Note: the PDK is modified. The flow below ran on IHP SG13G2 with a modified .lib file, in which the cells' delays, pin capacitances and power were randomly rescaled. The results are therefore not those of the original IHP SG13G2. The other PDK files (.lef, .gds, wire RC) are unchanged.

$ cat config.mk
export PLATFORM = ihp-sg13g2
export DESIGN_NAME = if_id_buffer
export DESIGN_NICKNAME = d
export VERILOG_FILES = /design/src/rtl/pipe_pkg.sv /design/src/rtl/pipe_reg.sv /design/src/rtl/if_id_buffer.sv
export SDC_FILE = /design/constraint.sdc
export NUM_CORES = 1
export LEC_CHECK = 0
export BUFFER_PORTS_ARGS = -buffer_cell sg13g2_buf_1
export CAP_MARGIN = 25
export CORE_UTILIZATION = 55
export DETAILED_ROUTE_END_ITERATION = 16
export GPL_TIMING_DRIVEN = 0
export LIB_FILES = /design/modified/sg13g2_stdcell_typ_1p20V_25C.lib
export PLACE_DENSITY_LB_ADDON = 0.05
export SYNTH_ARGS = -nofsm -noshare
export SYNTH_HDL_FRONTEND = slang
export SYNTH_SLANG_ARGS = --single-unit
$ cat constraint.sdc
create_clock -name clk -period 3.05 [get_ports clk]
set_clock_uncertainty 0.1 [all_clocks]
set_input_delay 0.61 -clock clk [delete_from_list [all_inputs] [get_ports clk]]
set_output_delay 0.61 -clock clk [all_outputs]
set_load 0.01 [all_outputs]
$ cat src/rtl/pipe_pkg.sv
// ----------------------------------------------------------------------------
// pipe_pkg
//
// Shared definitions for the fetch/decode pipeline register.
//   NOP      : all-zero instruction word (decode treats it as "no operation").
//   IMM_FLAG : bit index that marks an opcode word as the first half of a
//              two-word instruction (the MSB of a 16-bit word).
//   state_t  : if_id_buffer FSM encoding.
//                S_OP  - the next word from fetch is an opcode.
//                S_IMM - the next word from fetch is the immediate of a held
//                        opcode.
// ----------------------------------------------------------------------------
package pipe_pkg;

    localparam logic [15:0] NOP      = 16'b0;
    localparam int          IMM_FLAG = 15;

    typedef enum logic {
        S_OP  = 1'b0,
        S_IMM = 1'b1
    } state_t;

endpackage : pipe_pkg

$ cat src/rtl/pipe_reg.sv
// ----------------------------------------------------------------------------
// pipe_reg
//
// Generic pipeline register with load enable and synchronous clear.
// Clear wins over enable, so a flush empties the register even while the
// pipeline is stalled.
//
// Parameters
//   WIDTH  : register width in bits.
// Ports
//   clk    in   rising-edge clock
//   rst_n  in   asynchronous active-low reset (register -> 0)
//   i_en   in   load i_d on the next rising edge
//   i_clr  in   synchronous clear to 0 (priority over i_en)
//   i_d    in   WIDTH  data to load
//   o_q    out  WIDTH  registered value
// ----------------------------------------------------------------------------
module pipe_reg #(
    parameter int WIDTH = 8
) (
    input  logic             clk,
    input  logic             rst_n,
    input  logic             i_en,
    input  logic             i_clr,
    input  logic [WIDTH-1:0] i_d,
    output logic [WIDTH-1:0] o_q
);

    logic [WIDTH-1:0] r_q;

    always_ff @(posedge clk or negedge rst_n) begin
        if (!rst_n) begin
            r_q <= '0;
        end else if (i_clr) begin
            r_q <= '0;
        end else if (i_en) begin
            r_q <= i_d;
        end
    end

    assign o_q = r_q;

endmodule : pipe_reg

$ cat src/rtl/if_id_buffer.sv
// ----------------------------------------------------------------------------
// if_id_buffer
//
// Fetch -> decode pipeline register. Single-word instructions pass through
// with one cycle of latency. A two-word instruction (opcode with its MSB set,
// followed by a 16-bit immediate word) is reassembled: the opcode is parked in
// holding registers while a bubble goes to decode, and the complete packet is
// issued when the immediate word arrives on the following fetch cycle.
// The hazard unit can stall (freeze everything) or flush (clear the packet
// and abandon any half-built instruction); flush wins over stall.
//
// Parameters
//   W          instruction / immediate word width (default 16)
//   AW         PC width (default 2*W)
// Ports
//   clk        in   rising-edge clock
//   rst        in   asynchronous active-low reset
//   instr_f    in   W   instruction word from fetch (NOP on fetch flush/branch)
//   imm_f      in   W   raw memory word at the fetch PC, never masked
//   pc_f       in   AW  PC of the word being fetched
//   pc_1_f     in   AW  pc_f + 1
//   stall      in   hold state and outputs this cycle
//   flush      in   discard the current and any pending instruction
//   instr_d    out  W   opcode word to decode
//   imm_d      out  W   immediate of a two-word instruction, else 0
//   pc_d       out  AW  PC of the opcode word
//   pc_next_d  out  AW  PC after the last word of the instruction
//   valid_d    out  packet on *_d is a real instruction
//   imm_wait   out  an opcode is held, waiting for its immediate word
// ----------------------------------------------------------------------------
module if_id_buffer
    import pipe_pkg::*;
#(
    parameter int W  = 16,
    parameter int AW = 2 * W
) (
    input  logic          clk,
    input  logic          rst,
    input  logic [W-1:0]  instr_f,
    input  logic [W-1:0]  imm_f,
    input  logic [AW-1:0] pc_f,
    input  logic [AW-1:0] pc_1_f,
    input  logic          stall,
    input  logic          flush,
    output logic [W-1:0]  instr_d,
    output logic [W-1:0]  imm_d,
    output logic [AW-1:0] pc_d,
    output logic [AW-1:0] pc_next_d,
    output logic          valid_d,
    output logic          imm_wait
);

    // Packet layout: {instr, imm, pc, pc_next, valid}
    localparam int PKT_W  = 2 * W + 2 * AW + 1;
    localparam int HOLD_W = W + AW;

    state_t             r_state;
    state_t             w_state_next;

    logic               w_is_two_word;
    logic               w_run;
    logic               w_hold_load;
    logic [PKT_W-1:0]   w_pkt_next;
    logic [PKT_W-1:0]   w_pkt_q;
    logic [HOLD_W-1:0]  w_hold_q;
    logic [W-1:0]       w_hold_instr;
    logic [AW-1:0]      w_hold_pc;

    // The flag bit is the word MSB; for the default 16-bit word this is
    // IMM_FLAG.
    assign w_is_two_word = instr_f[W-1];
    assign w_run         = ~stall;

    assign w_hold_instr  = w_hold_q[HOLD_W-1 -: W];
    assign w_hold_pc     = w_hold_q[AW-1:0];

    // ------------------------------------------------------------------------
    // FSM state register
    // ------------------------------------------------------------------------
    always_ff @(posedge clk or negedge rst) begin
        if (!rst) begin
            r_state <= S_OP;
        end else begin
            r_state <= w_state_next;
        end
    end

    // ------------------------------------------------------------------------
    // Next state, holding-register load and next decode packet.
    // The packet mux depends only on the current state; stall and flush act
    // through the register enable/clear so the same packet logic serves both.
    // ------------------------------------------------------------------------
    always_comb begin
        w_state_next = r_state;
        w_hold_load  = 1'b0;
        w_pkt_next   = '0;

        case (r_state)
            S_OP: begin
                if (w_is_two_word) begin
                    // Park the opcode; the all-zero packet is the bubble.
                    w_hold_load = w_run;
                    if (w_run) begin
                        w_state_next = S_IMM;
                    end
                end else begin
                    w_pkt_next = {instr_f, {W{1'b0}}, pc_f, pc_1_f,
                                  (instr_f != W'(NOP))};
                end
            end
            S_IMM: begin
                // The arriving word is data; its MSB is deliberately ignored.
                w_pkt_next = {w_hold_instr, imm_f, w_hold_pc, pc_1_f, 1'b1};
                if (w_run) begin
                    w_state_next = S_OP;
                end
            end
            default: begin
                w_state_next = S_OP;
            end
        endcase

        if (flush) begin
            w_state_next = S_OP;
            w_hold_load  = 1'b0;
        end
    end

    // ------------------------------------------------------------------------
    // Holding registers for the opcode word and its PC
    // ------------------------------------------------------------------------
    pipe_reg #(
        .WIDTH (HOLD_W)
    ) u_hold (
        .clk   (clk),
        .rst_n (rst),
        .i_en  (w_hold_load),
        .i_clr (flush),
        .i_d   ({instr_f, pc_f}),
        .o_q   (w_hold_q)
    );

    // ------------------------------------------------------------------------
    // Registered decode packet
    // ------------------------------------------------------------------------
    pipe_reg #(
        .WIDTH (PKT_W)
    ) u_out (
        .clk   (clk),
        .rst_n (rst),
        .i_en  (w_run),
        .i_clr (flush),
        .i_d   (w_pkt_next),
        .o_q   (w_pkt_q)
    );

    assign {instr_d, imm_d, pc_d, pc_next_d, valid_d} = w_pkt_q;
    assign imm_wait = (r_state == S_IMM);

endmodule : if_id_buffer

$ cat ihp-sg13g2_excerpts/config.mk
# Some lines of ihp-sg13g2/config.mk
# A value set with ?= is a default, which the design's own settings replace.
export DONT_USE_CELLS += \
sg13g2_lgcp_1 \
sg13g2_sighold \
sg13g2_slgcp_1 \
sg13g2_dfrbp_2
export IO_PLACER_V ?= Metal2
export IO_PLACER_H ?= Metal3
export CORE_MARGIN ?= 17.5
export PLACE_DENSITY ?= 0.65
export MIN_ROUTING_LAYER    ?= Metal2
export MAX_ROUTING_LAYER    ?= Metal5
$ cat ihp-sg13g2_excerpts/tech.lef
# Some lines of ihp-sg13g2/lef/sg13g2_tech.lef
LAYER Metal1
  TYPE ROUTING ;
  DIRECTION HORIZONTAL ;
  PITCH 0.42 ;
  WIDTH 0.16 ;
END Metal1
LAYER Metal2
  TYPE ROUTING ;
  DIRECTION VERTICAL ;
  PITCH 0.48 ;
  WIDTH 0.20 ;
END Metal2
LAYER Metal3
  TYPE ROUTING ;
  DIRECTION HORIZONTAL ;
  PITCH 0.42 ;
  WIDTH 0.20 ;
END Metal3
LAYER Metal4
  TYPE ROUTING ;
  DIRECTION VERTICAL ;
  PITCH 0.48 ;
  WIDTH 0.20 ;
END Metal4
LAYER Metal5
  TYPE ROUTING ;
  DIRECTION HORIZONTAL ;
  PITCH 0.42 ;
  WIDTH 0.20 ;
END Metal5
# Some lines of ihp-sg13g2/lef/sg13g2_stdcell.lef
SITE CoreSite
  CLASS CORE ;
  SIZE 0.48 BY 3.78 ;
END CoreSite
$ cat ihp-sg13g2_excerpts/setRC.tcl
# Some lines of ihp-sg13g2/setRC.tcl
# Resistance in kohm and capacitance in pF, per um of wire. Final timing uses extracted values instead.
set_layer_rc -layer Metal2 -resistance 2.53519E-03 -capacitance 1.69121E-04
set_layer_rc -layer Metal3 -resistance 1.54329E-03 -capacitance 1.82832E-04
set_layer_rc -layer Metal4 -resistance 6.31424E-04 -capacitance 1.66454E-04
set_layer_rc -layer Metal5 -resistance 6.84051E-04 -capacitance 8.57431E-05
set_wire_rc -signal -resistance 2.07259E-03 -capacitance 1.73072E-04
set_wire_rc -clock -resistance 2.48603E-03 -capacitance 1.44812E-04
$ cat ihp-sg13g2_excerpts/modified/cells.lib
/* Modified .lib (not the original IHP SG13G2 values) */
/* Excerpt of the modified library that the flow read. It holds, for a selection of cell families,
   the type with the most total area after synthesis of run 1. Some cells of the worst setup path
   after layout of run 1 are included. Some of that path's arcs have their delay table, with only
   the index points near the path's slews and loads. Further tables are examples, with their first
   few index points only. Everything else is left out. */
/* /design/modified/sg13g2_stdcell_typ_1p20V_25C.lib (modified) */
library (sg13g2_stdcell_typ_1p20V_25C) {
  delay_model : table_lookup;
  capacitive_load_unit (1,pf);
  leakage_power_unit : "1pW";
  time_unit : "1ns";
  voltage_unit : "1V";
  nom_voltage : 1.2;
  power_lut_template (POWER_7x7ds1) {
    variable_1 : input_transition_time;
    variable_2 : total_output_net_capacitance;
  }
  lu_table_template (TIMING_DELAY_7x7ds1) {
    variable_1 : input_net_transition;
    variable_2 : total_output_net_capacitance;
  }
  power_lut_template (passive_POWER_7x1ds1) {
    variable_1 : input_transition_time;
  }
  cell (sg13g2_a21oi_1) {
    area : 9.072;
    cell_leakage_power : 101.885;
    pin (Y) {
      direction : "output";
      function : "!((A1*A2)+B1)";
      timing () {
        related_pin : "A1";
        timing_sense : negative_unate;
        timing_type : combinational;
        cell_rise (TIMING_DELAY_7x7ds1) {
          index_1 ("0.0186, 0.0966, 0.174");
          index_2 ("0.001, 0.0234");
          values ( \
            "0.0581686, 0.221592", \
            "0.0900833, 0.261841", \
            "0.107553, 0.29568" \
          );
        }
      }
    }
    pin (A1) {
      direction : "input";
      capacitance : 0.00418935;
      rise_capacitance : 0.00415043;
      fall_capacitance : 0.00422827;
    }
    pin (A2) {
      direction : "input";
      capacitance : 0.00423879;
      rise_capacitance : 0.00430319;
      fall_capacitance : 0.00417439;
    }
    pin (B1) {
      direction : "input";
      capacitance : 0.00400082;
      rise_capacitance : 0.00409883;
      fall_capacitance : 0.00390283;
    }
  }
  cell (sg13g2_and2_1) {
    area : 9.072;
    cell_leakage_power : 96.327;
    pin (X) {
      direction : "output";
      function : "(A*B)";
      timing () {
        related_pin : "A";
        timing_sense : positive_unate;
        timing_type : combinational;
        cell_rise (TIMING_DELAY_7x7ds1) {
          index_1 ("0.0186, 0.0966, 0.174");
          index_2 ("0.001, 0.0234");
          values ( \
            "0.0596677, 0.121574", \
            "0.0886385, 0.151421", \
            "0.10765, 0.171176" \
          );
        }
      }
    }
    pin (A) {
      direction : "input";
      capacitance : 0.00279682;
      rise_capacitance : 0.00279881;
      fall_capacitance : 0.00279481;
    }
    pin (B) {
      direction : "input";
      capacitance : 0.00278973;
      rise_capacitance : 0.00284845;
      fall_capacitance : 0.00273101;
    }
  }
  cell (sg13g2_buf_1) {
    area : 7.2576;
    pin (X) {
      direction : "output";
      function : "A";
      timing () {
        related_pin : "A";
        timing_sense : positive_unate;
        timing_type : combinational;
        cell_rise (TIMING_DELAY_7x7ds1) {
          index_1 ("0.0186, 0.0966");
          index_2 ("0.039, 0.0648, 0.108");
          values ( \
            "0.130291, 0.189272, 0.287795", \
            "0.158157, 0.217046, 0.31572" \
          );
        }
        cell_fall (TIMING_DELAY_7x7ds1) {
          index_1 ("0.0186, 0.0966, 0.174");
          index_2 ("0.0234, 0.039, 0.0648");
          values ( \
            "0.0884706, 0.117075, 0.164138", \
            "0.116552, 0.14521, 0.19231", \
            "0.13404, 0.162788, 0.210014" \
          );
        }
      }
    }
    pin (A) {
      direction : "input";
      capacitance : 0.00303294;
      rise_capacitance : 0.00307226;
      fall_capacitance : 0.00299363;
    }
  }
  cell (sg13g2_buf_4) {
    area : 14.5152;
    pin (X) {
      direction : "output";
      function : "A";
      timing () {
        related_pin : "A";
        timing_sense : positive_unate;
        timing_type : combinational;
        cell_rise (TIMING_DELAY_7x7ds1) {
          index_1 ("0.0186, 0.0966, 0.174, 0.3294");
          index_2 ("0.001, 0.0936, 0.156");
          values ( \
            "0.0581074, 0.120107, 0.156205", \
            "0.0923008, 0.15527, 0.191181", \
            "0.116497, 0.181494, 0.217266", \
            "0.152533, 0.221931, 0.256797" \
          );
        }
      }
    }
    pin (A) {
      direction : "input";
      capacitance : 0.00496088;
      rise_capacitance : 0.00517133;
      fall_capacitance : 0.00475045;
    }
  }
  cell (sg13g2_buf_8) {
    area : 23.5872;
    cell_leakage_power : 450.249;
    pin (X) {
      direction : "output";
      function : "A";
      timing () {
        related_pin : "A";
        timing_sense : positive_unate;
        timing_type : combinational;
        cell_rise (TIMING_DELAY_7x7ds1) {
          index_1 ("0.174, 0.3294");
          index_2 ("0.001, 0.1872");
          values ( \
            "0.0969863, 0.15929", \
            "0.126152, 0.192115" \
          );
        }
        cell_fall (TIMING_DELAY_7x7ds1) {
          index_1 ("0.0186, 0.0966, 0.174");
          index_2 ("0.001, 0.1872");
          values ( \
            "0.0516935, 0.105439", \
            "0.0821624, 0.1369", \
            "0.102448, 0.15896" \
          );
        }
      }
    }
    pin (A) {
      direction : "input";
      capacitance : 0.0114781;
      rise_capacitance : 0.0116699;
      fall_capacitance : 0.0112864;
    }
  }
  cell (sg13g2_dfrbpq_1) {
    area : 48.9888;
    cell_leakage_power : 296.099;
    pin (Q) {
      direction : "output";
      function : "IQ";
      timing () {
        related_pin : "CLK";
        timing_sense : non_unate;
        timing_type : rising_edge;
        cell_rise (TIMING_DELAY_7x7ds1) {
          index_1 ("0.0186, 0.0966");
          index_2 ("0.001, 0.0234, 0.039");
          values ( \
            "0.193827, 0.274729, 0.328441", \
            "0.240415, 0.32203, 0.375886" \
          );
        }
      }
    }
    pin (CLK) {
      direction : "input";
      capacitance : 0.00351749;
      rise_capacitance : 0.00377107;
      fall_capacitance : 0.00322165;
      internal_power () {
        rise_power (passive_POWER_7x1ds1) {
          index_1 ("0.0186, 0.0966");
          values ( \
            "0.00950025, 0.00916803" \
          );
        }
      }
    }
    pin (D) {
      direction : "input";
      capacitance : 0.00180292;
      rise_capacitance : 0.0017901;
      fall_capacitance : 0.00181574;
    }
    pin (RESET_B) {
      direction : "input";
      capacitance : 0.00646006;
      rise_capacitance : 0.00647267;
      fall_capacitance : 0.00644954;
    }
    ff (IQ,IQN) {
      clear : "RESET_B'";
      clocked_on : "CLK";
      next_state : "D";
    }
  }
  cell (sg13g2_inv_1) {
    area : 5.4432;
    cell_leakage_power : 44.7323;
    pin (Y) {
      direction : "output";
      function : "!(A)";
      timing () {
        related_pin : "A";
        timing_sense : negative_unate;
        timing_type : combinational;
        cell_rise (TIMING_DELAY_7x7ds1) {
          index_1 ("0.0186, 0.0966");
          index_2 ("0.001, 0.0234, 0.039");
          values ( \
            "0.0236494, 0.0976314, 0.147358", \
            "0.0458084, 0.146486, 0.198193" \
          );
        }
      }
    }
    pin (A) {
      direction : "input";
      capacitance : 0.0043872;
      rise_capacitance : 0.00446638;
      fall_capacitance : 0.00430804;
    }
  }
  cell (sg13g2_mux2_1) {
    area : 18.144;
    cell_leakage_power : 214.315;
    pin (X) {
      direction : "output";
      function : "(!S*A0)+(S*A1)";
      timing () {
        related_pin : "A0";
        timing_sense : positive_unate;
        timing_type : combinational;
        cell_rise (TIMING_DELAY_7x7ds1) {
          index_1 ("0.0186, 0.0966, 0.174");
          index_2 ("0.001, 0.0234");
          values ( \
            "0.0730967, 0.138437", \
            "0.105955, 0.171603", \
            "0.128315, 0.194789" \
          );
        }
      }
      internal_power () {
        related_pin : "S";
        rise_power (POWER_7x7ds1) {
          index_1 ("0.0186, 0.0966, 0.174");
          index_2 ("0.001, 0.0234");
          values ( \
            "0.00925831, 0.00964652", \
            "0.00916514, 0.00953366", \
            "0.00913331, 0.00942962" \
          );
        }
      }
    }
    pin (A0) {
      direction : "input";
      capacitance : 0.00400399;
      rise_capacitance : 0.00406513;
      fall_capacitance : 0.00394284;
    }
    pin (A1) {
      direction : "input";
      capacitance : 0.00415384;
      rise_capacitance : 0.00421474;
      fall_capacitance : 0.00409294;
    }
    pin (S) {
      direction : "input";
      capacitance : 0.00727245;
      rise_capacitance : 0.00733909;
      fall_capacitance : 0.0072058;
    }
  }
  cell (sg13g2_nand2_1) {
    area : 7.2576;
    cell_leakage_power : 52.8096;
    pin (Y) {
      direction : "output";
      function : "!(A*B)";
      timing () {
        related_pin : "A";
        timing_sense : negative_unate;
        timing_type : combinational;
        cell_rise (TIMING_DELAY_7x7ds1) {
          index_1 ("0.0186, 0.0966");
          index_2 ("0.001, 0.0234");
          values ( \
            "0.0186288, 0.0712254", \
            "0.0358386, 0.106201" \
          );
        }
      }
    }
    pin (A) {
      direction : "input";
      capacitance : 0.00386715;
      rise_capacitance : 0.00392304;
      fall_capacitance : 0.00381125;
    }
    pin (B) {
      direction : "input";
      capacitance : 0.00399068;
      rise_capacitance : 0.00414868;
      fall_capacitance : 0.00383267;
    }
  }
  cell (sg13g2_nor2b_1) {
    area : 9.072;
    cell_leakage_power : 134.166;
    pin (Y) {
      direction : "output";
      function : "!(A+!B_N)";
      internal_power () {
        related_pin : "B_N";
        rise_power (POWER_7x7ds1) {
          index_1 ("0.0186, 0.0966");
          index_2 ("0.001, 0.0234, 0.039");
          values ( \
            "0.00301243, 0.00312791, 0.00311966", \
            "0.00294364, 0.00309146, 0.00315614" \
          );
        }
      }
    }
    pin (A) {
      direction : "input";
      capacitance : 0.00330353;
      rise_capacitance : 0.00338704;
      fall_capacitance : 0.00322003;
    }
    pin (B_N) {
      direction : "input";
      capacitance : 0.0025605;
      rise_capacitance : 0.00259463;
      fall_capacitance : 0.00252639;
    }
  }
  cell (sg13g2_nor2b_2) {
    area : 12.7008;
    pin (Y) {
      direction : "output";
      function : "!(A+!B_N)";
      timing () {
        related_pin : "A";
        timing_sense : negative_unate;
        timing_type : combinational;
        cell_rise (TIMING_DELAY_7x7ds1) {
          index_1 ("0.0186, 0.0966, 0.174");
          index_2 ("0.001, 0.0468, 0.078");
          values ( \
            "0.0267281, 0.145219, 0.22367", \
            "0.0446356, 0.175951, 0.254525", \
            "0.0536818, 0.205165, 0.284859" \
          );
        }
      }
    }
    pin (A) {
      direction : "input";
      capacitance : 0.00640896;
      rise_capacitance : 0.00658562;
      fall_capacitance : 0.00623232;
    }
    pin (B_N) {
      direction : "input";
      capacitance : 0.00302893;
      rise_capacitance : 0.00307927;
      fall_capacitance : 0.00297859;
    }
  }
  cell (sg13g2_o21ai_1) {
    area : 9.072;
    cell_leakage_power : 72.1848;
    pin (Y) {
      direction : "output";
      function : "!((A1+A2)*B1)";
      timing () {
        related_pin : "A1";
        timing_sense : negative_unate;
        timing_type : combinational;
        cell_fall (TIMING_DELAY_7x7ds1) {
          index_1 ("0.174, 0.3294");
          index_2 ("0.001, 0.0234");
          values ( \
            "0.114155, 0.261998", \
            "0.141567, 0.323277" \
          );
        }
      }
    }
    pin (A1) {
      direction : "input";
      capacitance : 0.00498989;
      rise_capacitance : 0.00512699;
      fall_capacitance : 0.0048528;
    }
    pin (A2) {
      direction : "input";
      capacitance : 0.00494409;
      rise_capacitance : 0.00522076;
      fall_capacitance : 0.00466742;
    }
    pin (B1) {
      direction : "input";
      capacitance : 0.00475025;
      rise_capacitance : 0.00488344;
      fall_capacitance : 0.00461707;
    }
  }
  cell (sg13g2_or3_2) {
    area : 14.5152;
    cell_leakage_power : 97.1194;
    pin (X) {
      direction : "output";
      function : "(A+B+C)";
      timing () {
        related_pin : "A";
        timing_sense : positive_unate;
        timing_type : combinational;
        cell_rise (TIMING_DELAY_7x7ds1) {
          index_1 ("0.0186, 0.0966");
          index_2 ("0.001, 0.0468");
          values ( \
            "0.0729793, 0.145163", \
            "0.11588, 0.188757" \
          );
        }
      }
    }
    pin (A) {
      direction : "input";
      capacitance : 0.00325797;
      rise_capacitance : 0.00326841;
      fall_capacitance : 0.00324751;
    }
    pin (B) {
      direction : "input";
      capacitance : 0.00317714;
      rise_capacitance : 0.00322098;
      fall_capacitance : 0.0031333;
    }
    pin (C) {
      direction : "input";
      capacitance : 0.00301985;
      rise_capacitance : 0.0031437;
      fall_capacitance : 0.00289601;
    }
  }
}
The following results are with the modified .lib, not the original.
## Cells and area after synthesis of run 1, for the excerpt's cell types

Cells by type:

| cell | number | area (µm²) |
|---|---|---|
| dfrbpq_1 | 146 | 7152.4 |
| mux2_1 | 44 | 798.3 |
| nor2b_1 | 82 | 743.9 |
| o21ai_1 | 74 | 671.3 |
| nand2_1 | 88 | 638.7 |
| a21oi_1 | 43 | 390.1 |
| buf_8 | 13 | 306.6 |
| and2_1 | 18 | 163.3 |
| inv_1 | 27 | 147.0 |
| buf_4 | 3 | 43.5 |
| nor2b_2 | 3 | 38.1 |
| buf_1 | 4 | 29.0 |
| or3_2 | 1 | 14.5 |
| other types (11) | 64 | 937.6 |
| all cells | 610 | 12074.4 |

## Cell delays on the worst setup path of the routed design of run 1

Extracted parasitics: loads include the wires, and delays are computed at the effective capacitance, not at the whole load.

| launch | value |
|---|---|
| kind | input -> register |
| input arrival | 0.6100 ns |

Arc by arc:

| cell | arc | edges | wire delay to the input (ns) | input transition (ns) | fanout | load (pF) | arc delay (ns) | arrival at the output (ns) |
|---|---|---|---|---|---|---|---|---|
| buf_8 | A->X | fall->fall | 0.0003 | 0.0006 | 3 | 0.0304 | 0.0529 | 0.6632 |
| buf_1 | A->X | fall->fall | 0.0008 | 0.0210 | 8 | 0.0576 | 0.1511 | 0.8151 |
| nor2b_2 | A->Y | fall->rise | 0.0013 | 0.1494 | 1 | 0.0076 | 0.0716 | 0.8880 |
| buf_4 | A->X | rise->rise | 0.0000 | 0.0598 | 3 | 0.0276 | 0.0937 | 0.9818 |
| buf_1 | A->X | rise->rise | 0.0005 | 0.0362 | 8 | 0.0738 | 0.2154 | 1.1977 |
| buf_8 | A->X | rise->rise | 0.0013 | 0.2491 | 3 | 0.0173 | 0.1167 | 1.3156 |
| buf_1 | A->X | rise->rise | 0.0001 | 0.0271 | 8 | 0.0425 | 0.1409 | 1.4566 |
| buf_4 | A->X | rise->rise | 0.0008 | 0.1462 | 3 | 0.0180 | 0.1195 | 1.5770 |
| buf_1 | A->X | rise->rise | 0.0002 | 0.0327 | 8 | 0.0594 | 0.1811 | 1.7582 |
| o21ai_1 | A1->Y | rise->fall | 0.0011 | 0.2019 | 1 | 0.0072 | 0.1618 | 1.9211 |

| at the end point | value |
|---|---|
| data arrival time | 1.9212 ns |
| required time | 3.1034 ns |
| path slack | 1.1822 ns |

The following results are with the modified .lib, not the original.
==> flow_metrics.env, run 1 <==
export IMPL_synth_seq_cells=146
export IMPL_mappedNetlistArea_mm2=0.0121
export IMPL_synth_largest_area_cell="dfrbpq_1"
export IMPL_worst_skew_pair_later_pin_latency_ps=330
export IMPL_final_hold_viol_count=0
export IMPL_metal3_wirelength_mm=12.6
export IMPL_vdd_ir_drop_worst_mv=6.54
export IMPL_place_detailed_hpwl_mm=21.5
export IMPL_routed_via_density=5.80
export IMPL_tritoncts_num_buffers=49
export IMPL_cellPowerDensity_mw_per_mm2=300
export IMPL_core_area_mm2=0.0212
export IMPL_grt_pass1_wl_mm=42.3
export IMPL_finalCoreUtilization=0.735
export IMPL_tritoncts_num_sinks=146
export IMPL_die_area_mm2=0.0336
export IMPL_globalRouteTotalUtil=0.112
export IMPL_p_leak_nw=310
export IMPL_synth_largest_type_area_fraction=0.592
export IMPL_num_nets_final=1022
export IMPL_tightestPinTransition_ps=275
export IMPL_synth_area_leaders="dfrbpq_1 (59%), mux2_1 (6.6%), nor2b_1 (6.2%)"
export IMPL_drcViolationCount=0
export IMPL_timing_final_setup_violations=0
export IMPL_postCtsResizedCells=0
export IMPL_first_pass_iters=5
export IMPL_antenna_violations_before_repair=0
export IMPL_areaGrowthSynthToFinish_pct=29.2
export IMPL_maxSlewViolCount=0
export IMPL_synth_main_ff_cell="dfrbpq_1"
export IMPL_setup_worst_path_class="input port to flip-flop"
export IMPL_placement_io_buffers=196
export IMPL_syn_area_per_cell_um2=19.8
export IMPL_tritoncts="done"
export IMPL_yosysWarningCount=1
export IMPL_synthCells=610
export IMPL_synthesis_nets=710
export IMPL_rsz0062_at_grt="false"
export IMPL_post_place_cells=871
export IMPL_num_vias=5415
export IMPL_final_layout_size_suffix_gt1_frac=0.120
export IMPL_synth_cells_most_frequent="dfrbpq_1 (146), nand2_1 (88), nor2b_1 (82)"
export IMPL_timing_fmax_mhz=535
export IMPL_wirelength_metal2_mm=14.6
export IMPL_floorplan_die_width_um=183
export IMPL_finalNonFillerCells=934
export IMPL_hold_fix_buffers_at_cts=0
export IMPL_antenna_cells=0
export IMPL_post_route_cell_area_mm2=0.0156
export IMPL_route_antenna_remaining_nets=0
export IMPL_outcome="complete, but fails checks"
export IMPL_timing_slew_headroom=0.890
export IMPL_hold_worst_slack_ps=249
export IMPL_first_global_vias=5812
export IMPL_core_rowCount=38
export IMPL_metal4WireLength_um=594
export IMPL_taps=0
export IMPL_ys_seq_area_frac=0.592
export IMPL_dpl_instance_area_mm2=0.0140
export IMPL_cp_max_fo=8
export IMPL_violations="fanout limit"
export IMPL_dieHeight_um=183
export IMPL_post_cts_repair_setup_buffers=0
export IMPL_worst_min_delay_path_class="flip-flop to flip-flop"
export IMPL_grt_overflow_total=0
export IMPL_drv_max_cap_violation_count=0
export IMPL_crit_arrival_ps=1920
export IMPL_totalWireLength_mm=27.9
export IMPL_routabilityCongestion=0.514
export IMPL_post_route_period_util=0.612
export IMPL_cts_path_max_buffers=3
export IMPL_maximum_number_of_pins_on_one_net_before_global_route_repair=17
export IMPL_synthMostInstantiatedCell="dfrbpq_1"
export IMPL_synthDistinctLibCells=24
export IMPL_initial_utilization=0.569
export IMPL_fanout_violations=1
export IMPL_initialDrtViolationCount=265
export IMPL_clk_pin_slew_ps=20
export IMPL_finalCriticalPeriod_ps=1870
export IMPL_top_level_ports=198
export IMPL_cts_root_buffer="buf_8"
export IMPL_critPathRequiredTime_ps=3100
export IMPL_wl_per_cell_um=29.9
export IMPL_clock_tree_htree_level_count=5
export IMPL_worstSetupEndpointType="flip-flop"
export IMPL_critical_path_startpoint_type="input port"
cell usage in the layout, fill, tap and decap left out:
cell	n
buf_16	22
mux2_1	44
inv_2	1
mux2_2	3
o21ai_1	74
nand2b_1	1
nand2_1	88
inv_1	27
dfrbpq_1	146
buf_1	265
nor3_2	1
buf_8	46
nor4_1	4
a22oi_1	12
nor2b_2	3
and2_1	18
buf_4	3
or3_2	1
nor2b_1	82
a21o_2	1
a21o_1	17
buf_2	31
a21oi_1	43
and4_1	1
path summary, 6_finish.rpt:
path                            cells after the start                         to                       from  slack [ps]
worst max-delay path                               10  u_out.o_q[87]$_DFFE_PN0P_                      flush        1180
worst min-delay path                                2  u_out.o_q[56]$_DFFE_PN0P_  u_out.o_q[56]$_DFFE_PN0P_         250
worst max register to register                      7  u_out.o_q[87]$_DFFE_PN0P_         imm_wait$_DFF_PN0_        1470
worst min register to register                      2  u_out.o_q[56]$_DFFE_PN0P_  u_out.o_q[56]$_DFFE_PN0P_         250
max in group asynchronous                           5  u_out.o_q[61]$_DFFE_PN0P_                        rst        1680
min in group asynchronous                           2  u_out.o_q[96]$_DFFE_PN0P_                        rst         560
per-stage QoR:
step	power (W)	setup TNS [ps]	worst slack [ps]
after global placement	0.00275	-200750	-1430
after global routing	0.00483	0	1100
after CTS	0.00470	0	1180
final	0.00469	0	1180
after floorplan	0.00260	0	1620
after detailed placement	0.00276	0	855
routing by layer:
metal / part of all wire / track usage / vias up
Metal2: 0.52 / 0.282 / 2520
Metal3: 0.45 / 0.177 / 101
Metal4: 0.021 / 0 / 4
Metal1: - / - / 2790
Metal5: 0.00090 / 0 / -
worst max-delay path: stages:
cell	delay, ps
buf_8	50
buf_1	150
nor2b_2	70
buf_4	90
buf_1	220
buf_8	120
buf_1	140
buf_4	120
buf_1	180
o21ai_1	160
kinds of logic (layout without fill, tap and decap cells):
group,count (synthesis),after routing,share of synthesized area
mux,47,47,0.0711
simple gates,199,199,0.139
flops,146,146,0.592
buf+inv,71,395,0.0795
compound gates,147,147,0.118
state kept, by name, indices dropped and copies added (netlist names):
name	count
imm_wait	1
u_hold.o_q	48
u_out.o_q	97
power breakdown:
part / switching [W] / internal (W)
logic: 0.000217 / 0.000135
registers: 0.0000461 / 0.00235
clock network: 0.000837 / 0.00110
layout make-up:
class                      instances  area, um2
buffer                            43        806
clock buffer                      63       1630
fill                             923       5640
inverter                          28        154
multi-input combinational        393       3960
sequential                       146       7150
timing repair buffer             261       1890
(Power assumes the default switching activity.)
==> run 2: changes to the inputs <==
- CORE_UTILIZATION: 55 -> 53
- clock period: 3.05 -> 1.88 ns (I/O delays scaled with it)
The following results are with the modified .lib, not the original.
==> flow_metrics.env, run 2 (synthesis results as in run 1) <==
export IMPL_postCtsResizedCells=0
export IMPL_num_nets_final=1022
export IMPL_antenna_violations_before_repair=0
export IMPL_hold_fix_buffers_at_cts=0
export IMPL_setup_worst_path_class="input port to flip-flop"
export IMPL_p_comb_frac=0.075
export IMPL_globalRouteTotalUtil=0.109
export IMPL_placement_io_buffers=196
export IMPL_pre_cts_slack_ps=-83.6
export IMPL_fanout_violations=1
export IMPL_worstSetupEndpointType="flip-flop"
export IMPL_post_cts_repair_setup_buffers=0
export IMPL_timing_slew_headroom=0.892
export IMPL_routed_via_density=5.76
export IMPL_final_common_cell="buf_1"
export IMPL_critPathRequiredTime_ps=1940
export IMPL_cellPowerDensity_mw_per_mm2=487
export IMPL_commonest_non_fill_non_tap_cells_in_the_layout="buf_1 (265), dfrbpq_1 (146), nand2_1 (88)"
export IMPL_power_share_clock=0.414
export IMPL_first_pass_iters=4
export IMPL_first_global_vias=5820
export IMPL_critical_path_startpoint_type="input port"
export IMPL_internal_pwr_total_w=0.00582
export IMPL_grt_overflow_total=0
export IMPL_timing_final_setup_violations=0
export IMPL_initial_utilization=0.545
export IMPL_floorplan_die_width_um=186
export IMPL_dieHeight_um=186
export IMPL_p_leak_nw=341
export IMPL_core_rowCount=39
export IMPL_tritoncts="done"
export IMPL_final_hold_viol_count=0
export IMPL_cts_root_buffer="buf_8"
export IMPL_post_place_cells=871
export IMPL_final_layout_size_suffix_gt1_frac=0.120
export IMPL_crit_arrival_ps=1640
export IMPL_tritoncts_num_buffers=49
export IMPL_totalWireLength_mm=27.9
export IMPL_worst_skew_pair_later_pin_latency_ps=340
export IMPL_tightestPinTransition_ps=271
export IMPL_top_level_ports=198
export IMPL_finalCriticalPeriod_ps=1580
export IMPL_layout_filler_cells=1015
export IMPL_finalNonFillerCells=934
export IMPL_hold_worst_slack_ps=128
export IMPL_cp_max_fo=8
export IMPL_largest_register_ff_count=97
export IMPL_clk_pin_slew_ps=20
export IMPL_clock_tree_htree_level_count=5
export IMPL_power_switching_w=0.00178
export IMPL_wl_per_cell_um=29.9
export IMPL_taps=0
export IMPL_antenna_cells=0
export IMPL_layout_area_seq_mm2=0.00715
export IMPL_grt_pass1_wl_mm=42.0
export IMPL_place_detailed_hpwl_mm=22.0
export IMPL_vdd_ir_drop_worst_mv=10.8
export IMPL_die_area_mm2=0.0346
export IMPL_sw_frac_of_total=0.234
export IMPL_areaGrowthSynthToFinish_pct=29.2
export IMPL_maxSlewViolCount=0
export IMPL_num_vias=5380
export IMPL_worst_slack_ps=297
export IMPL_tritoncts_num_sinks=146
export IMPL_violations="fanout limit"
export IMPL_timing_fmax_mhz=632
export IMPL_drcViolationCount=0
export IMPL_core_area_mm2=0.0221
export IMPL_p_seq_frac=0.511
export IMPL_drv_max_cap_violation_count=0
export IMPL_multiInputGateArea_mm2=0.00396
export IMPL_outcome="complete, but fails checks"
export IMPL_routabilityCongestion=0.522
export IMPL_initialDrtViolationCount=277
export IMPL_regToRegSetupSlack_ps=330
export IMPL_route_antenna_remaining_nets=0
export IMPL_total_power_w=0.00760
export IMPL_rsz0062_at_grt="false"
export IMPL_maximum_number_of_pins_on_one_net_before_global_route_repair=17
export IMPL_post_route_period_util=0.842
export IMPL_cts_path_max_buffers=3
export IMPL_worst_min_delay_path_class="input port to flip-flop"
## run 2: layout make-up
cell class | count | share of cell area
sequential | 146 | 0.458
multi-input combinational | 393 | 0.254
timing repair buffer | 261 | 0.121
clock buffer | 63 | 0.105
buffer | 43 | 0.0516
inverter | 28 | 0.00989
## run 2: power groups by stage
stage	logic (W)	registers [W]	clock network (W)
3_5_place_dp	0.000571	0.00391	0
5_1_grt	0.000622	0.00390	0.00333
2_1_floorplan	0.000309	0.00391	0
4_1_cts	0.000575	0.00388	0.00317
3_3_place_gp	0.000524	0.00394	0
6_report	0.000569	0.00388	0.00314
## run 2: worst max-delay path: stages
cell and delay (ps):
buf_8 50, buf_1 160, nor2b_2 70, buf_4 90
buf_1 200, buf_8 110, buf_1 130, buf_4 110
buf_1 180, o21ai_1 150
## run 2: metal layers
layer / GRT usage / vias up / wire length (um)
Metal1: - / 2786 / -
Metal2: 0.265 / 2503 / 14400
Metal3: 0.177 / 91 / 13000
Metal4: 0.00117 / 0 / 491
Metal5: 0 / - / 0
## run 2: final timing paths
kind,from,end,cells past startpoint
worst max-delay path,flush,u_out.o_q[91]$_DFFE_PN0P_,10
worst min-delay path,pc_1_f[27],u_out.o_q[28]$_DFFE_PN0P_,3
worst max register to register,imm_wait$_DFF_PN0_,u_out.o_q[91]$_DFFE_PN0P_,7
worst min register to register,u_out.o_q[5]$_DFFE_PN0P_,u_out.o_q[5]$_DFFE_PN0P_,2
max in group asynchronous,rst,u_hold.o_q[41]$_DFFE_PN0P_,5
min in group asynchronous,rst,u_out.o_q[81]$_DFFE_PN0P_,2
## run 2: stage by stage
stage                      util  TNS [ps]  area (um2)
after floorplan               -         0       12100
after global placement    0.609   -340580       13500
after detailed placement  0.631      -551       14000
after CTS                 0.704         0       15600
after global routing      0.704         0       15600
final                     0.704         0       15600
==> run 3: changes to the inputs <==
- ABC_AREA: unset -> 1
- clock period: 1.88 -> 1.5 ns (I/O delays scaled with it)
The following results are with the modified .lib, not the original.
==> flow_metrics.env, run 3 <==
export IMPL_outcome="complete, but fails checks"
export IMPL_violations="fanout limit"
export IMPL_synth_area_leaders="dfrbpq_1 (59%), nand2_1 (15%), nand3_1 (11%)"
export IMPL_tritoncts_num_buffers=49
export IMPL_fanout_violations=1
export IMPL_syn_area_per_cell_um2=16.1
export IMPL_critical_path_startpoint_type="flip-flop"
export IMPL_mappedNetlistArea_mm2=0.0121
export IMPL_worst_skew_pair_later_pin_latency_ps=330
export IMPL_cts_root_buffer="buf_8"
export IMPL_tightestPinTransition_ps=250
export IMPL_route_antenna_remaining_nets=0
export IMPL_core_area_mm2=0.0222
export IMPL_placement_io_buffers=197
export IMPL_synthesis_nets=854
export IMPL_timing_final_setup_violations=0
export IMPL_grt_pass1_wl_mm=45.4
export IMPL_worstSetupEndpointType="flip-flop"
export IMPL_commonest_non_fill_non_tap_cells_in_the_layout="buf_1 (301), nand2_1 (250), nand3_1 (149)"
export IMPL_totalWireLength_mm=30.1
export IMPL_floorplan_die_width_um=186
export IMPL_synthDistinctLibCells=19
export IMPL_routabilityCongestion=0.507
export IMPL_final_layout_size_suffix_gt1_frac=0.0875
export IMPL_place_detailed_hpwl_mm=23.2
export IMPL_finalCriticalPeriod_ps=1420
export IMPL_pre_cts_slack_ps=-600
export IMPL_largest_register_ff_count=97
export IMPL_drcViolationCount=0
export IMPL_setup_worst_path_class="flip-flop to flip-flop"
export IMPL_taps=0
export IMPL_synth_largest_type_area_fraction=0.591
export IMPL_first_pass_iters=4
export IMPL_wl_per_cell_um=27.4
export IMPL_p_leak_nw=318
export IMPL_vdd_ir_drop_worst_mv=10.4
export IMPL_critPathRequiredTime_ps=1580
export IMPL_initial_utilization=0.545
export IMPL_die_area_mm2=0.0346
export IMPL_final_hold_viol_count=0
export IMPL_clock_tree_htree_level_count=5
export IMPL_top_level_ports=198
export IMPL_tritoncts="done"
export IMPL_synth_cells_most_frequent="nand2_1 (250), nand3_1 (149), dfrbpq_1 (146)"
export IMPL_antenna_violations_before_repair=0
export IMPL_tritoncts_num_sinks=146
export IMPL_core_rowCount=39
export IMPL_num_vias=6270
export IMPL_multiInputGateArea_mm2=0.00436
export IMPL_synthMostInstantiatedCell="nand2_1"
export IMPL_worst_slack_ps=84.2
export IMPL_initialDrtViolationCount=369
export IMPL_cellPowerDensity_mw_per_mm2=607
export IMPL_maximum_number_of_pins_on_one_net_before_global_route_repair=17
export IMPL_rsz0062_at_grt="false"
export IMPL_final_common_cell="buf_1"
export IMPL_clk_pin_slew_ps=20
export IMPL_synthCells=754
export IMPL_synth_main_ff_cell="dfrbpq_1"
export IMPL_dieHeight_um=186
export IMPL_yosysWarningCount=1
export IMPL_total_power_w=0.00962
export IMPL_layout_filler_cells=1059
export IMPL_drv_max_cap_violation_count=0
export IMPL_synth_seq_cells=146
export IMPL_post_route_period_util=0.944
export IMPL_crit_arrival_ps=1500
export IMPL_cts_path_max_buffers=3
export IMPL_maxSlewViolCount=0
export IMPL_grt_overflow_total=0
export IMPL_first_global_vias=6635
export IMPL_cp_max_fo=8
export IMPL_timing_slew_headroom=0.900
export IMPL_ys_seq_area_frac=0.591
export IMPL_routed_via_density=5.72
export IMPL_antenna_cells=0
export IMPL_synth_largest_area_cell="dfrbpq_1"
export IMPL_worst_min_delay_path_class="input port to flip-flop"
export IMPL_num_nets_final=1185
export IMPL_layout_area_seq_mm2=0.00715
export IMPL_areaGrowthSynthToFinish_pct=31.0
export IMPL_globalRouteTotalUtil=0.115
export IMPL_timing_fmax_mhz=706
## run 3: what timing repair did
action,in CTS,in global routing
endpoints found under the setup margin,48,17
hold buffers,1,3
resized for setup,12,1
setup buffers,0,1
hold endpoints to repair,1,3
## run 3: worst paths after layout
| check | endpoint | startpoint | slack, ps | cells after the start |
|---|---|---|---|---|
| max | u_hold.o_q[37]$_DFFE_PN0P_ | imm_wait$_DFF_PN0_ | 80 | 14 |
| max reg2reg | u_hold.o_q[37]$_DFFE_PN0P_ | imm_wait$_DFF_PN0_ | 80 | 14 |
| max in group asynchronous | u_out.o_q[30]$_DFFE_PN0P_ | rst | 270 | 6 |
| min | u_out.o_q[19]$_DFFE_PN0P_ | pc_1_f[18] | 30 | 3 |
| min reg2reg | u_hold.o_q[6]$_DFFE_PN0P_ | u_hold.o_q[6]$_DFFE_PN0P_ | 230 | 2 |
| min in group asynchronous | u_hold.o_q[25]$_DFFE_PN0P_ | rst | 420 | 3 |
## run 3: cell type report
class | instances | share of cell area
Buffer | 51 | 0.0292
Multi-Input combinational cell | 535 | 0.275
Inverter | 22 | 0.00847
Clock buffer | 63 | 0.103
Timing Repair Buffer | 280 | 0.133
Sequential cell | 146 | 0.451
## run 3: stage by stage
stage / setup TNS, ps / cell area [um2] / util / std cells / hold slack, ps
final: 0 / 15900 / 0.714 / 1097 / 26.5
after global routing: 0 / 15900 / 0.714 / 1097 / 0.833
after CTS: 0 / 15800 / 0.711 / 1093 / 0.138
after detailed placement: -21730 / 14100 / 0.635 / 1029 / 227
after global placement: -382820 / 13500 / 0.609 / 951 / 223
after floorplan: 0 / 12100 / - / 754 / 212
## run 3: worst max-delay path: stages, from the launching register on
cell and delay, ps:
dfrbpq_2 230, nor2b_1 70, nor2_1 40, buf_4 80, buf_8 70, nor2_2 50
buf_4 80, buf_4 110, inv_4 50, buf_8 70, buf_4 90, buf_8 70
buf_4 80, nand2_1 30, nand2_1 50
## run 3: cells by family (layout without fill, tap and decap cells)
group                  Yosys count  count (layout)  synth area share
AOI/OAI and AO/OA               24              24            0.0180
buffers and inverters           73             416            0.0490
DFF                            146             146             0.591
and+or+nand+nor                511             511             0.342
## run 3: where the power goes
group | total, W | switching (W) | internal, W
clock network | 0.00394 | 0.00170 | 0.00224
logic | 0.000758 | 0.000533 | 0.000225
registers | 0.00492 | 0.000101 | 0.00482
total | 0.00962 | 0.00233 | 0.00729
## run 3: layer usage
| metal | track usage | wire length (um) | share of wire | vias up |
|---|---|---|---|---|
| Metal1 | - | - | - | 3214 |
| Metal2 | 0.284 | 15200 | 0.51 | 2912 |
| Metal3 | 0.186 | 14000 | 0.46 | 144 |
| Metal5 | 0 | 0 | 0 | - |
| Metal4 | 0.00194 | 897 | 0.030 | 0 |
